**src/rtl/load_store_unit.sv**
```systemverilog
// load_store_unit: MEM-stage load/store bus master with a single outstanding access.
// Define LSU_MISALIGN_TRAP_EN to trap misaligned accesses instead of truncating their offset.
module load_store_unit #(
    parameter int DATA_WIDTH = 32
) (
    input  logic                  clk,
    input  logic                  rst,
    input  logic                  i_mem_req_M,
    input  logic                  i_mem_write_M,
    input  logic [2:0]            i_funct3_MEM,
    input  logic [DATA_WIDTH-1:0] i_data_addr_M,
    input  logic [DATA_WIDTH-1:0] i_write_data_M,
    output logic                  o_stall_M,
    output logic [DATA_WIDTH-1:0] o_read_data_M,
    output logic                  o_load_valid,
    output logic                  o_misaligned,
    output logic                  o_bus_req,
    output logic                  o_bus_we,
    output logic [DATA_WIDTH-1:0] o_bus_addr,
    output logic [3:0]            o_bus_be,
    output logic [DATA_WIDTH-1:0] o_bus_wdata,
    input  logic                  i_bus_gnt,
    input  logic                  i_bus_rvalid,
    input  logic [DATA_WIDTH-1:0] i_bus_rdata
);
    localparam logic [1:0] IDLE = 2'd0, REQ = 2'd1, WAIT = 2'd2, DONE = 2'd3;
    logic [1:0] state, state_nx;
    logic [2:0] funct3_q;
    logic [1:0] off, off_q;
    logic mis, accept;
    logic [3:0] be;
    logic [DATA_WIDTH-1:0] wdata, load_ext;
    logic [7:0] lane_b;
    logic [15:0] lane_h;

    assign mis = (i_funct3_MEM[1:0] == 2'b01 && i_data_addr_M[0]) ||
                 (i_funct3_MEM == 3'b010 && i_data_addr_M[1:0] != 2'b00);
`ifdef LSU_MISALIGN_TRAP_EN
    // A trapped access never leaves IDLE, so it must not stall the pipeline.
    assign accept       = rst && state == IDLE && i_mem_req_M && !mis;
    assign o_misaligned = rst && state == IDLE && i_mem_req_M && mis;
`else
    assign accept       = rst && state == IDLE && i_mem_req_M;
    assign o_misaligned = 1'b0;
`endif
    assign o_stall_M    = accept || state == REQ || state == WAIT;
    assign o_bus_req    = state == REQ;
    assign o_load_valid = state == DONE && !o_bus_we;

    always_comb begin
        off = i_funct3_MEM[1:0] == 2'b00 ? i_data_addr_M[1:0] :
              i_funct3_MEM[1:0] == 2'b01 ? {i_data_addr_M[1], 1'b0} : 2'b00;
        be = i_funct3_MEM[1:0] == 2'b00 ? 4'b0001 << off :
             i_funct3_MEM[1:0] == 2'b01 ? 4'b0011 << off : 4'b1111;
        wdata = i_funct3_MEM[1:0] == 2'b00 ? {4{i_write_data_M[7:0]}} :
                i_funct3_MEM[1:0] == 2'b01 ? {2{i_write_data_M[15:0]}} : i_write_data_M;
        lane_b = 8'(i_bus_rdata >> {off_q, 3'b000});
        lane_h = off_q[1] ? i_bus_rdata[31:16] : i_bus_rdata[15:0];
        load_ext = funct3_q[1:0] == 2'b00 ? {{(DATA_WIDTH-8){lane_b[7] & ~funct3_q[2]}}, lane_b} :
                   funct3_q[1:0] == 2'b01 ? {{(DATA_WIDTH-16){lane_h[15] & ~funct3_q[2]}}, lane_h} :
                   i_bus_rdata;
        state_nx = state == IDLE ? (accept ? REQ : IDLE) :
                   state == REQ  ? (i_bus_gnt ? (o_bus_we ? DONE : WAIT) : REQ) :
                   state == WAIT ? (i_bus_rvalid ? DONE : WAIT) : IDLE;
    end

    always_ff @(posedge clk or negedge rst) begin
        if (!rst) begin
            state         <= IDLE;
            funct3_q      <= '0;
            off_q         <= '0;
            o_bus_we      <= 1'b0;
            o_bus_addr    <= '0;
            o_bus_be      <= '0;
            o_bus_wdata   <= '0;
            o_read_data_M <= '0;
        end else begin
            state <= state_nx;
            if (accept) begin
                funct3_q    <= i_funct3_MEM;
                off_q       <= off;
                o_bus_we    <= i_mem_write_M;
                o_bus_addr  <= {i_data_addr_M[DATA_WIDTH-1:2], 2'b00};
                o_bus_be    <= be;
                o_bus_wdata <= wdata;
            end
            if (state == WAIT && i_bus_rvalid) o_read_data_M <= load_ext;
        end
    end
endmodule

```
**config.mk**
```make
export PLATFORM = asap7
export DESIGN_NAME = load_store_unit
export DESIGN_NICKNAME = d
export VERILOG_FILES = /design/src/rtl/load_store_unit.sv
export SDC_FILE = /design/constraint.sdc
export NUM_CORES = 1
export LEC_CHECK = 0
export ABC_AREA = 1
export BUFFER_PORTS_ARGS = -buffer_cell BUFx2_ASAP7_75t_R
export CORE_ASPECT_RATIO = 1.75
export CORE_UTILIZATION = 30
export CORNER = WC
export CTS_BUF_LIST = BUFx4_ASAP7_75t_R BUFx8_ASAP7_75t_R
export CTS_CLUSTER_SIZE = 16
export DETAILED_ROUTE_END_ITERATION = 8
export HOLD_SLACK_MARGIN = 8.0
export SYNTH_ARGS = -nofsm -noshare
export SYNTH_HDL_FRONTEND = slang
export SYNTH_SLANG_ARGS = --single-unit
```
**constraint.sdc**
```tcl
# times in ps, capacitances in fF
create_clock -name clk -period 440 [get_ports clk]
set_input_delay 66 -clock clk [delete_from_list [all_inputs] [get_ports clk]]
set_output_delay 66 -clock clk [all_outputs]
set_load 2 [all_outputs]
```
**asap7_excerpts/config.mk**
```make
# Some lines of asap7/config.mk
# The design's config.mk overrides what is set with ?=.
export DONT_USE_CELLS          = *x1p*_ASAP7* *xp*_ASAP7*
export DONT_USE_CELLS          += SDF* ICG*
export MIN_ROUTING_LAYER       ?= M2
export MIN_CLK_ROUTING_LAYER   ?= M4
export MAX_ROUTING_LAYER       ?= M7
```
**asap7_excerpts/tech.lef**
```lef
# Some lines of asap7/lef/asap7_tech_1x_201209.lef
LAYER M1
  TYPE ROUTING ;
  DIRECTION VERTICAL ;
  PITCH 0.036 ;
  WIDTH 0.018 ;
END M1
LAYER M2
  TYPE ROUTING ;
  DIRECTION HORIZONTAL ;
  WIDTH 0.018 ;
  PITCH 0.045 0.036 ;
END M2
LAYER M3
  TYPE ROUTING ;
  DIRECTION VERTICAL ;
  PITCH 0.036 ;
  WIDTH 0.018 ;
END M3
LAYER M4
  TYPE ROUTING ;
  DIRECTION HORIZONTAL ;
  PITCH 0.048 ;
  WIDTH 0.024 ;
END M4
LAYER M5
  TYPE ROUTING ;
  DIRECTION VERTICAL ;
  PITCH 0.048 ;
  WIDTH 0.024 ;
END M5
LAYER M6
  TYPE ROUTING ;
  DIRECTION HORIZONTAL ;
  PITCH 0.064 ;
  WIDTH 0.032 ;
END M6
LAYER M7
  TYPE ROUTING ;
  DIRECTION VERTICAL ;
  PITCH 0.064 ;
  WIDTH 0.032 ;
  TYPE ROUTING ;
  DIRECTION VERTICAL ;
END M7
# Some lines of asap7/lef/asap7sc7p5t_28_R_1x_220121a.lef
SITE asap7sc7p5t
  CLASS CORE ;
  SIZE 0.054 BY 0.270 ;
END asap7sc7p5t
```
**asap7_excerpts/setRC.tcl**
```tcl
# Some lines of asap7/setRC.tcl
# Resistance in kohm and capacitance in fF, per um of wire. Final timing uses extracted values instead.
set_layer_rc -layer M2 -resistance 4.62311E-02 -capacitance 1.84542E-01
set_layer_rc -layer M3 -resistance 3.63251E-02 -capacitance 1.53955E-01
set_layer_rc -layer M4 -resistance 2.03083E-02 -capacitance 1.89434E-01
set_layer_rc -layer M5 -resistance 1.93005E-02 -capacitance 1.71593E-01
set_layer_rc -layer M6 -resistance 1.18619E-02 -capacitance 1.76146E-01
set_layer_rc -layer M7 -resistance 1.25311E-02 -capacitance 1.47030E-01
set_wire_rc -signal -resistance 3.23151E-02 -capacitance 1.73323E-01
set_wire_rc -clock -resistance 5.13971E-02 -capacitance 1.44549E-01
```
**asap7_excerpts/cells.lib**
```liberty
/* An excerpt, not the whole library; the values are those that the flow read. It holds, for a
   selection of cell families, the type with the most instances after synthesis of run 1. Some cells
   of the worst setup path after layout of run 1 are included. Delay tables are given for some arcs
   of that path. The other tables are samples, cut to their first index points. All files have the
   units and conditions of the first. Everything else is left out. */
/* asap7/lib/NLDM/asap7sc7p5t_AO_RVT_SS_nldm_211120.lib.gz */
library (asap7sc7p5t_AO_RVT_SS_nldm_211120) {
  delay_model : table_lookup;
  capacitive_load_unit (1,ff);
  leakage_power_unit : "1pW";
  time_unit : "1ps";
  voltage_unit : "1V";
  input_threshold_pct_fall : 50;
  input_threshold_pct_rise : 50;
  nom_temperature : 100;
  nom_voltage : 0.63;
  output_threshold_pct_fall : 50;
  output_threshold_pct_rise : 50;
  slew_lower_threshold_pct_fall : 10;
  slew_lower_threshold_pct_rise : 10;
  slew_upper_threshold_pct_fall : 90;
  slew_upper_threshold_pct_rise : 90;
  operating_conditions (PVT_0P63V_100C) {
    process : 1;
    temperature : 100;
    voltage : 0.63;
  }
  power_lut_template (power_template_7x7_x1) {
    variable_1 : input_transition_time;
    variable_2 : total_output_net_capacitance;
  }
  cell (AOI21x1_ASAP7_75t_R) {
    area : 0.11664;
    leakage_power () {
      value : 1808.77;
    }
    pin (Y) {
      direction : output;
      function : "(!A1 * !B) + (!A2 * !B)";
      max_capacitance : 23.04;
      internal_power () {
        related_pin : "B";
        when : "(!A1 * !A2)";
        rise_power (power_template_7x7_x1) {
          index_1 ("5, 10, 20");
          index_2 ("0.36, 0.72, 1.44");
          values ( \
            "0.200652, 0.203109, 0.205499", \
            "0.197194, 0.198497, 0.201879", \
            "0.193203, 0.194486, 0.19598" \
          );
        }
      }
    }
    pin (A1) {
      direction : input;
      capacitance : 1.02945;
      rise_capacitance : 1.02081;
      fall_capacitance : 1.02945;
    }
    pin (A2) {
      direction : input;
      capacitance : 0.885352;
      rise_capacitance : 0.885352;
      fall_capacitance : 0.883103;
    }
    pin (B) {
      direction : input;
      capacitance : 1.06635;
      rise_capacitance : 1.06635;
      fall_capacitance : 1.06424;
    }
  }
}
/* asap7/lib/NLDM/asap7sc7p5t_INVBUF_RVT_SS_nldm_220122.lib.gz */
library (asap7sc7p5t_INVBUF_RVT_SS_nldm_211120) {
  lu_table_template (delay_template_7x7_x1) {
    variable_1 : input_net_transition;
    variable_2 : total_output_net_capacitance;
  }
  cell (INVx1_ASAP7_75t_R) {
    area : 0.04374;
    leakage_power () {
      value : 707.158;
    }
    pin (Y) {
      direction : output;
      function : "!A";
      max_capacitance : 46.08;
      timing () {
        related_pin : "A";
        timing_sense : negative_unate;
        timing_type : combinational;
        cell_rise (delay_template_7x7_x1) {
          index_1 ("5, 10, 20, 40, 80, 160, 320");
          index_2 ("0.72, 1.44, 2.88, 5.76, 11.52, 23.04, 46.08");
          values ( \
            "9.93603, 14.6233, 23.8787, 42.3144, 79.1168, 152.711, 299.817", \
            "11.7055, 16.4251, 25.6911, 44.1006, 80.8881, 154.471, 301.598", \
            "15.21, 20.0288, 29.3156, 47.7034, 84.4857, 158.116, 305.027", \
            "20.1677, 26.8262, 36.9058, 55.3468, 92.0173, 165.379, 312.396", \
            "26.7299, 36.0015, 49.924, 70.5385, 107.323, 180.453, 327.172", \
            "35.0102, 47.861, 67.3146, 96.2208, 137.845, 211.234, 357.597", \
            "45.5214, 63.2034, 89.6068, 130.32, 188.379, 272.288, 419.513" \
          );
        }
      }
    }
    pin (A) {
      direction : input;
      capacitance : 0.578766;
      rise_capacitance : 0.578766;
      fall_capacitance : 0.578112;
    }
  }
}
/* asap7/lib/NLDM/asap7sc7p5t_SEQ_RVT_SS_nldm_220123.lib */
library (asap7sc7p5t_SEQ_RVT_SS_nldm_220123) {
  lu_table_template (delay_template_7x7) {
    variable_1 : input_net_transition;
    variable_2 : total_output_net_capacitance;
  }
  power_lut_template (passive_power_template_7x1) {
    variable_1 : input_transition_time;
  }
  cell (DFFASRHQNx1_ASAP7_75t_R) {
    area : 0.37908;
    leakage_power () {
      value : 4004.39;
    }
    pin (QN) {
      direction : output;
      function : "IQN";
      max_capacitance : 46.08;
      timing () {
        related_pin : "CLK";
        timing_sense : non_unate;
        timing_type : rising_edge;
        cell_fall (delay_template_7x7) {
          index_1 ("5, 10, 20, 40, 80, 160, 320");
          index_2 ("0.72, 1.44, 2.88, 5.76, 11.52, 23.04, 46.08");
          values ( \
            "80.3453, 89.6984, 103.894, 124.444, 157.11, 215.258, 327.35", \
            "82.1774, 91.5516, 105.75, 126.286, 158.988, 217.08, 329.112", \
            "85.879, 95.2297, 109.433, 129.978, 162.66, 220.817, 332.963", \
            "92.7843, 102.134, 116.347, 136.878, 169.595, 227.733, 339.94", \
            "103.8, 113.186, 127.4, 147.952, 180.674, 238.76, 350.848", \
            "119.48, 128.851, 143.06, 163.615, 196.357, 254.443, 366.515", \
            "141.763, 151.05, 165.217, 185.76, 218.484, 276.574, 388.898" \
          );
        }
      }
    }
    pin (CLK) {
      direction : input;
      capacitance : 0.433982;
      rise_capacitance : 0.433982;
      fall_capacitance : 0.433396;
      internal_power () {
        when : "(!D * !RESETN * !SETN * !QN)";
        rise_power (passive_power_template_7x1) {
          index_1 ("5, 10");
          values ( \
            "0.212268, 0.210696" \
          );
        }
      }
    }
    pin (D) {
      direction : input;
      capacitance : 0.527811;
      rise_capacitance : 0.527811;
      fall_capacitance : 0.521693;
    }
    pin (RESETN) {
      direction : input;
      capacitance : 0.704025;
      rise_capacitance : 0.704025;
      fall_capacitance : 0.701066;
    }
    pin (SETN) {
      direction : input;
      capacitance : 1.02641;
      rise_capacitance : 1.02641;
      fall_capacitance : 1.0259;
    }
    ff (IQN,IQNN) {
      clear : "!SETN";
      clocked_on : "CLK";
      next_state : "!D";
      preset : "!RESETN";
    }
  }
}
/* asap7/lib/NLDM/asap7sc7p5t_SIMPLE_RVT_SS_nldm_211120.lib.gz */
library (asap7sc7p5t_SIMPLE_RVT_SS_nldm_211120) {
  cell (NOR2x1_ASAP7_75t_R) {
    area : 0.08748;
    leakage_power () {
      value : 1352.53;
    }
    pin (Y) {
      direction : output;
      function : "(!A * !B)";
      max_capacitance : 46.08;
    }
    pin (A) {
      direction : input;
      capacitance : 0.940205;
      rise_capacitance : 0.913092;
      fall_capacitance : 0.940205;
    }
    pin (B) {
      direction : input;
      capacitance : 0.955654;
      rise_capacitance : 0.955654;
      fall_capacitance : 0.953931;
    }
  }
}
```
Cells and area after synthesis of run 1, for the excerpt's cell types.
Instances and area: INVx1 (count 132, area of all instances 5.774 sq um); DFFASRHQNx1 (count 106, area of all instances 40.182 sq um); NOR2x1 (count 87, area of all instances 7.611 sq um); AOI21x1 (count 74, area of all instances 8.631 sq um); other types (27) (count 292, area of all instances 28.825 sq um); total (count 691, area of all instances 91.023 sq um).

Worst setup path after layout of run 1, arc by arc. Extracted parasitics: loads include the wires, and delays are computed at the effective capacitance, not at the whole load.

Path type: register to output. Clock arrival at the launching flip-flop: 82.1 ps.

Arcs: DFFASRHQNx1 (pins CLK -> QN, edge in and out rise -> fall, wire delay to the input 0.0 ps, input transition 30.2 ps, load 1.73 fF, cell delay 101.5 ps, output arrival 183.6 ps); BUFx3 (pins A -> Y, edge in and out fall -> fall, wire delay to the input 0.1 ps, input transition 48.2 ps, load 1.24 fF, cell delay 38.7 ps, output arrival 222.4 ps); INVx1 (pins A -> Y, edge in and out fall -> rise, wire delay to the input 0.1 ps, input transition 12.9 ps, load 2.29 fF, cell delay 22.9 ps, output arrival 245.3 ps); NOR2x1 (pins A -> Y, edge in and out rise -> fall, wire delay to the input 0.1 ps, input transition 37.5 ps, load 1.27 fF, cell delay 26.3 ps, output arrival 271.8 ps); OR3x1 (pins B -> Y, edge in and out fall -> fall, wire delay to the input 0.1 ps, input transition 25.4 ps, load 1.33 fF, cell delay 51.4 ps, output arrival 323.3 ps); BUFx3 (pins A -> Y, edge in and out fall -> fall, wire delay to the input 0.2 ps, input transition 25.1 ps, load 2.19 fF, cell delay 33.5 ps, output arrival 357.0 ps).

Arrival: 357.2 ps. Required time: 374.0 ps. Setup slack: 16.8 ps.

==> run summary, run 1 <==
Setup repair after global routing left no endpoint under its margin. Once the floorplan was initialized, standard cells occupied 30.2% of the core. On the critical path, the stage with the largest delay is an instance of DFFASRHQNx1_ASAP7_75t_R.

For this run, the total global-route usage over all layers was measured as 7.81%. The max-slew violation total from the final report is 0. The run finished with clean final reports. The family with the most delay on the worst path was flip-flops.

0 antenna diodes ended up in the layout. Summing all multi-input logic gate instances after layout gives 40.6 um2. At the end of routability-driven placement, the weighted congestion stood at 0.584. Global routing used 14.3% of the available M2 tracks.

The cell type with the highest occurrence count on the critical path is BUFx3_ASAP7_75t_R. The number of warnings issued by yosys came out at 1. The synthesized netlist devotes 0% of its cell area to XOR and XNOR gates. The detail route stage leaves a number of antenna-violating nets equal to 0. The kind of path behind the tightest hold check is in -> reg. The tools report the number of failing setup endpoints in the final timing report as 0. For the via count, the log shows 7066.

The run gives 2 as the number of buffers between clock root and the deepest sink. The number of synthesized register bits is 106, and the total of max-cap violations is 0. The tools report the share of synthesized area occupied by flip-flops and latches as 44.1%. The share of the clock period used by the worst path after layout works out to 96.2%. The critical path contains buffers and inverters numbering 3 combined. Post-route worst hold slack: 14.3 ps. Of the total synthesized cell area, the portion taken by full adders, half adders and majority gates is 0%. The synthesized-area fraction occupied by and/or/nand/nor cells came out at 19.0%.

The number of buffer cells added on primary ports is 206. The global-route wire length before repair was 3620 um; the overall die width was 15.2 um. The standard cell core area was 301 um2; the total CTS buffers was 9. The cell area power density came out at 11100 nW/um2. Largest family of logic cells by synthesized area: compound AO/OA/AOI/OAI gates. Synthesis instantiated 31 different standard cells from the library. For the number of global-route vias before repair, the log shows 6820.

The worst voltage drop across the vdd grid came out at 0.00279 V. The share of the synthesized area in the top cell type came out at 44.1%. For this block, the routed nets add up to 2390 um of wire. The final number of hold-violating endpoints is 0, and the final clock skew is 5.47 ps.

The overall overflow remaining after global route was 0. The tools report the number of DRC markers after the initial detailed-route iteration as 120. Measured against its own limit, the worst slew margin works out to 36.6%.

Using the TritonRoute via totals, the vias-per-cell ratio works out to 5.83. Clock latency on the worst-skew pair, taken at its later pin, is 83 ps. At the pin with the least slew margin, the transition time is 203 ps.

Data arrives at the worst endpoint at 357 ps. The floorplan step set the die height to 25.0 um. The HPWL after detailed placement is 1880 um. The synthesized netlist devotes 25.5% of its cell area to compound gates.

Counting I/O delays and the setup requirement, the final critical path takes 423 ps. The level count of the clock H-tree was 3. The global routing stage identified its most utilized layer as M3. The worst setup path is captured at an output pin. After floorplanning, the core was divided into 85 placement rows. Data on the critical path is required at its endpoint by 374 ps. The longest individual stage delay on the worst path was 102 ps.

The biggest fanout along the worst timing path is 3, and the share of cells above drive strength 1 is 31.8%. After synthesis, the cell types taking the most area are DFFASRHQNx1_ASAP7_75t_R (44%), AOI21x1_ASAP7_75t_R (9.5%), NOR2x1_ASAP7_75t_R (8.4%), NAND2x1_ASAP7_75t_R (7.0%), AO21x1_ASAP7_75t_R (6.6%). The die footprint is 380 um2. Traced cell by cell, the critical path runs through BUFx3 -> INVx1 -> NOR2x1 -> OR3x1 -> BUFx3.

The cell count after synthesis came out at 691. The number of filler cells placed in the layout was 1549. After the last flow step, the layout net total stands at 1141. From synthesis to final layout, the design area changed by 31.8%. TritonCTS built the clock tree. The global routing M4 resource utilization is 3.16%. In this run the static leakage power is 1050 nW. Largest net degree at the start of global routing: 63. The largest total area in the synthesized netlist belongs to DFFASRHQNx1_ASAP7_75t_R.

After synthesis the cells add up to 91.0 um2. The first TritonRoute pass finished after 3 iterations. Clock tree synthesis selected as its root buffer the cell BUFx8_ASAP7_75t_R. After clock tree synthesis, the clock-pin slew on the worst setup and hold paths is 31 ps.

STA classifies the critical path startpoint as a flip-flop. For the final routed database, the setup TNS stands at 0 ps. Dividing the detail-routed wire length by the instance count gives 1.97 um. The combined flip-flop and latch cell area is 40.2 um2. The clock net sink count is 106, and the mean area per synthesized cell is 0.132 um2. The tools report the detailed-route DRC error count as 0. Timing would allow up to 2360 MHz. 210 I/O pins were placed.

In the global route stage, M3 resource usage came out at 17.1%. The path type of the worst setup path is reg -> out.
[registers in the layout, indices dropped and copies added (netlist names)]
name	flops
funct3_q	3
o_bus_addr	30
o_bus_be	4
o_bus_wdata	32
o_bus_we	1
o_read_data_M	32
off_q	2
state	2
[cells in the mapped netlist]
master and number:
OR3x1_ASAP7_75t_R 3, OAI21x1_ASAP7_75t_R 24, OR4x1_ASAP7_75t_R 7, NOR2x1_ASAP7_75t_R 87, AND2x4_ASAP7_75t_R 1, BUFx3_ASAP7_75t_R 4, BUFx12f_ASAP7_75t_R 3, NAND2x2_ASAP7_75t_R 2
NAND2x1_ASAP7_75t_R 73, TIELOx1_ASAP7_75t_R 1, INVx2_ASAP7_75t_R 1, BUFx4f_ASAP7_75t_R 2, INVx1_ASAP7_75t_R 132, OR2x2_ASAP7_75t_R 1, AND3x1_ASAP7_75t_R 2, BUFx2_ASAP7_75t_R 30
BUFx10_ASAP7_75t_R 1, AND2x2_ASAP7_75t_R 17, INVx4_ASAP7_75t_R 1, AOI22x1_ASAP7_75t_R 24, TIEHIx1_ASAP7_75t_R 1, AO22x1_ASAP7_75t_R 2, AOI211x1_ASAP7_75t_R 2, DFFASRHQNx1_ASAP7_75t_R 106
AOI21x1_ASAP7_75t_R 74, BUFx4_ASAP7_75t_R 1, NAND3x1_ASAP7_75t_R 1, INVx8_ASAP7_75t_R 1, AO21x1_ASAP7_75t_R 69, BUFx6f_ASAP7_75t_R 2, OA21x2_ASAP7_75t_R 16
[area by class of cell]
cell class | count | area share, %
tie | 109 | 3.98
sequential | 106 | 33.5
inverter | 135 | 5.09
tap | 170 | 4.13
timing repair buffer | 270 | 16.8
clock inverter | 5 | 0.960
multi-input combinational | 405 | 33.9
clock buffer | 11 | 1.60
[per-stage QoR]
stage / instance area [um2] / worst slack, ps / power, mW / std cells / utilization [%]
3_3_place_gp: 113 / 29.5 / 1.17 / 1150 / 37.7
6_report: 120 / 16.8 / 1.33 / 1211 / 39.8
2_1_floorplan: 95.7 / 62.3 / 0.994 / 798 / -
5_1_grt: 120 / 0.819 / 1.39 / 1211 / 39.8
4_1_cts: 119 / 3.08 / 1.34 / 1202 / 39.7
3_5_place_dp: 113 / 24.4 / 1.17 / 1150 / 37.7
[metal layers]
metal  vias to the layer above  wire [um]
M6                           0          0
M4                         120        216
M3                         387       1250
M1                        2736          -
M7                           -          0
M2                        3823        782
M5                           0        140
[cells in the final DEF (no fill, tap or decap), types with 3 or more instances in the layout]
master	instances
TIEHIx1_ASAP7_75t_R	106
OR4x1_ASAP7_75t_R	7
AOI21x1_ASAP7_75t_R	74
OA21x2_ASAP7_75t_R	16
BUFx2_ASAP7_75t_R	252
AO21x1_ASAP7_75t_R	69
BUFx5_ASAP7_75t_R	6
INVx1_ASAP7_75t_R	129
AND2x2_ASAP7_75t_R	17
TIELOx1_ASAP7_75t_R	3
BUFx8_ASAP7_75t_R	11
DFFASRHQNx1_ASAP7_75t_R	106
NOR2x1_ASAP7_75t_R	85
OAI21x1_ASAP7_75t_R	24
OR3x1_ASAP7_75t_R	3
BUFx3_ASAP7_75t_R	10
INVx2_ASAP7_75t_R	5
NAND2x1_ASAP7_75t_R	73
AOI22x1_ASAP7_75t_R	24
[logic make-up (layout without fill, tap and decap cells)]
logic type	Yosys count	count (layout)
AO/OA/AOI/OAI	211	211
AND/OR/NAND/NOR	194	194
buffers and inverters	178	421
flip-flops	106	106
other	2	109
[timing repair]
item | in CTS | in global routing
resized for setup | 5 | 4
pin swaps | 4 | 1
cloned | 1 | 0
endpoints found under the setup margin | 1 | 3
hold endpoints to repair | 27 | 8
hold buffers | 27 | 8
setup buffers | 8 | 2
[path summary, 6_finish.rpt]
path,from,endpoint,slack (ps),depth (start not counted)
max in group asynchronous,rst,o_read_data_M[8]$_DFFE_PN0P_,211,3
min in group asynchronous,rst,o_bus_addr[17]$_DFFE_PN0P_,27,2
worst max register to register,state[1]$_DFF_PN0_,o_bus_wdata[11]$_DFFE_PN0P_,29,6
worst min-delay path,i_write_data_M[28],o_bus_wdata[28]$_DFFE_PN0P_,14,3
worst max-delay path,state[1]$_DFF_PN0_,o_stall_M,17,5
worst min register to register,o_bus_wdata[31]$_DFFE_PN0P_,o_bus_wdata[31]$_DFFE_PN0P_,84,1
[tightest hold or removal path, cell delays in order]
cell and delay [ps]:
BUFx2_ASAP7_75t_R 25, AOI22x1_ASAP7_75t_R 15, AOI22x1_ASAP7_75t_R 16
[report_power, final]
| part | leakage (nW) | internal [mW] | switching, mW |
|---|---|---|---|
| Sequential | 259 | 0.390 | 0.0734 |
| Clock | 44.9 | 0.0727 | 0.0840 |
| Combinational | 751 | 0.307 | 0.406 |
Power figures use the tool's default switching activity.
==> run 2, diff against run 1 <==
--- a/config.mk
+++ b/config.mk
@@ -14,6 +14,7 @@
 export CTS_CLUSTER_SIZE = 16
 export DETAILED_ROUTE_END_ITERATION = 8
 export HOLD_SLACK_MARGIN = 8.0
+export SETUP_SLACK_MARGIN = 50.0
 export SYNTH_ARGS = -nofsm -noshare
 export SYNTH_HDL_FRONTEND = slang
 export SYNTH_SLANG_ARGS = --single-unit
==> run summary, run 2 (synthesis results as in run 1) <==
For the total chip power, the log shows 1.37 mW (+2.8%). The global routing M4 resource utilization was 3.00% (-0.16 points); the number of DRC markers after the initial detailed-route iteration was 104 (-13%). Via count: 7120 (+0.76%).

The number of buffer cells added on primary ports works out to 206 (unchanged). The CTS root buffer is BUFx8_ASAP7_75t_R. The leakage component of the power came out at 1140 nW (+8.4%). Type of origin of the critical path: a flip-flop. The cell area power density works out to 11200 nW/um2 (+0.47%).

The data arrival time at the worst-slack endpoint is 366 ps (+9 ps), and the number of inserted diodes is 0 (unchanged). The run gives 0 (unchanged) as the detailed-route DRC error count. The most heavily used metal layer in global routing is M3. The number of I/O pins was 210 (unchanged). Routing usage on M2: 14.7% (+0.38 points).

For the number of buffers between clock root and the deepest sink, the log shows 2 (unchanged). The final number of hold-violating endpoints is 0 (unchanged), and the M3 usage is 17.4% (+0.26 points). The worst-margin pin slew was 183 ps (-19.5 ps); the average routed wire per standard cell was 2.00 um (+1.4%). The number of global-route vias before repair is 6849 (+0.43%).

For the number of placement rows, the log shows 85 (unchanged). The detailed-route vias per instance works out to 5.82 (-0.31%). The post-route minimum period is 432 ps (+8.53 ps), and the worst voltage drop across the vdd grid is 0.00276 V (-0.96%). The run gives 5.74 ps (+0.266 ps) as the final clock skew.

The kind of path behind the tightest hold check is in -> reg. The tools report the level count of the clock H-tree as 3 (unchanged). The biggest fanout along the worst timing path was 2 (-1); the final critical-path setup slack was 8.25 ps (-8.53 ps). For the post-layout net count, the log shows 1154 (+1.1%). The flow ran to the end, and the final reports show no timing, DRC or antenna violations. The total CTS buffers is 9 (unchanged), and the worst hold path depth is 3 (unchanged). Standard cell core area: 301 um2 (unchanged). The run gives 42.7% (+6.1 points) as the remaining max-slew budget at the tightest pin. The share of the clock period used by the worst path after layout came out at 98.1% (+1.9 points). For the required time reported for the critical path endpoint, the log shows 374 ps (about the same).

In the layout the commonest cells are BUFx2_ASAP7_75t_R (253), INVx1_ASAP7_75t_R (126), DFFASRHQNx1_ASAP7_75t_R (106), TIEHIx1_ASAP7_75t_R (106), NOR2x1_ASAP7_75t_R (84). The tools report the die footprint as 380 um2 (unchanged). The setup path with the least slack is of type reg -> out. The max-slew violation total from the final report is 0 (unchanged), and the HPWL after detailed placement is 1880 um (unchanged).

The overall overflow remaining after global route is 0 (unchanged). The number of cells traversed by the worst register-to-register path was 7 (+1); the post-CTS clock slew at the launch and capture registers of the worst setup and hold paths was 31 ps (about the same). The clock net sink count was 106 (unchanged). The logs give 1150 (unchanged) for the cell total after placement and 1224 (+1.1%) for the non-filler instance count after layout. The area added between synthesis and finish came out at 34.8%. The logs give 30.2% (unchanged) for the effective utilization at floorplan and 2320 MHz (-2.0%) for the maximum operating frequency.

Detailed-routing iteration count for the pre-antenna-repair pass: 3 (unchanged). The largest registers in the layout are o_bus_wdata x32, o_read_data_M x32, o_bus_addr x30. The worst-skew pair later-pin latency was 83 ps (about the same); the overall fraction of global-route tracks in use was 7.92% (+0.11 points). Global-route wire length before repair: 3670 um (+1.3%). For the placement-stage worst setup slack, the log shows 24.4 ps (unchanged).

Setup repair after global routing could not meet its margin everywhere. For the total of max-cap violations, the log shows 0 (unchanged). The overall die width was 15.2 um (unchanged). The largest net degree at the start of global routing came out at 63 (unchanged). The weighted congestion at the end of routability-driven global placement is 0.584 (unchanged), and the remaining antenna violation count after routing is 0 (unchanged). For the total wirelength of the detailed-routed design, the log shows 2450 um (+2.5%). For the number of failing setup endpoints in the final timing report, the log shows 0 (unchanged). The vertical die dimension works out to 25.0 um (unchanged).

The library cell used most frequently in the layout, excluding fill and tap cells, is BUFx2_ASAP7_75t_R. The sort of element at the end of the critical path is an output pin. TritonCTS built the clock tree. The share of cells above drive strength 1 is 33.0% (+1.2 points).
## run 2: cell types whose count changed in the layout (fill, tap and decap cells not counted), moves of 2 or more
| cell | delta |
|---|---|
| BUFx6f_ASAP7_75t_R | +6 |
| BUFx12f_ASAP7_75t_R | +5 |
| BUFx3_ASAP7_75t_R | -3 |
| BUFx5_ASAP7_75t_R | -3 |
| INVx1_ASAP7_75t_R | -3 |
| INVx3_ASAP7_75t_R | +3 |
| BUFx10_ASAP7_75t_R | +2 |
| BUFx4_ASAP7_75t_R | +2 |
## run 2: layout make-up
cell class	count	area [um2]
fill	1544	178
multi-input combinational	407	41.0
sequential	106	40.2
timing repair buffer	281	22.6
inverter	135	6.23
tap	170	4.96
tie	109	4.77
clock buffer	11	1.92
clock inverter	5	1.15
## run 2: what timing repair did
item	CTS	global route
setup buffers	10	8
cloned	4	1
hold endpoints to repair	27	8
endpoints found under the setup margin	81	79
resized for setup	33	21
pin swaps	5	5
hold buffers	27	8
## run 2: path summary, 6_finish.rpt
kind	startpoint	end	slack, ps
worst max-delay path	state[1]$_DFF_PN0_	o_stall_M	8
worst min-delay path	i_write_data_M[28]	o_bus_wdata[28]$_DFFE_PN0P_	14
worst max register to register	state[1]$_DFF_PN0_	o_bus_addr[7]$_DFFE_PN0P_	27
worst min register to register	o_bus_wdata[31]$_DFFE_PN0P_	o_bus_wdata[31]$_DFFE_PN0P_	84
max in group asynchronous	rst	o_read_data_M[11]$_DFFE_PN0P_	211
min in group asynchronous	rst	o_bus_addr[17]$_DFFE_PN0P_	27
## run 2: metrics by stage
stage	TNS (ps)	utilization, %	hold slack (ps)	instance area, um2
2_1_floorplan	0	-	37.8	95.7
3_3_place_gp	0	37.7	84.4	113
3_5_place_dp	0	37.7	83.3	113
4_1_cts	0	40.1	8.07	121
5_1_grt	-9.51	40.8	8.58	123
6_report	0	40.8	14.1	123
## run 2: metal layers
metal	vias to the layer above	wire [um]
M7	-	0
M6	0	0
M4	121	209
M3	389	1290
M1	2764	-
M5	0	147
M2	3846	805
## run 2: power by group
group          internal (mW)  leakage (nW)  total (mW)  switching [mW]
Clock                 0.0727          44.9       0.157          0.0844
Sequential             0.390           259       0.463          0.0734
Combinational          0.332           839       0.751           0.419
## run 2: critical path: stages (launching register included)
cell,delay [ps]
DFFASRHQNx1_ASAP7_75t_R,102
NAND2x1_ASAP7_75t_R,43
NOR2x2_ASAP7_75t_R,29
BUFx12f_ASAP7_75t_R,30
OR3x1_ASAP7_75t_R,45
BUFx3_ASAP7_75t_R,33
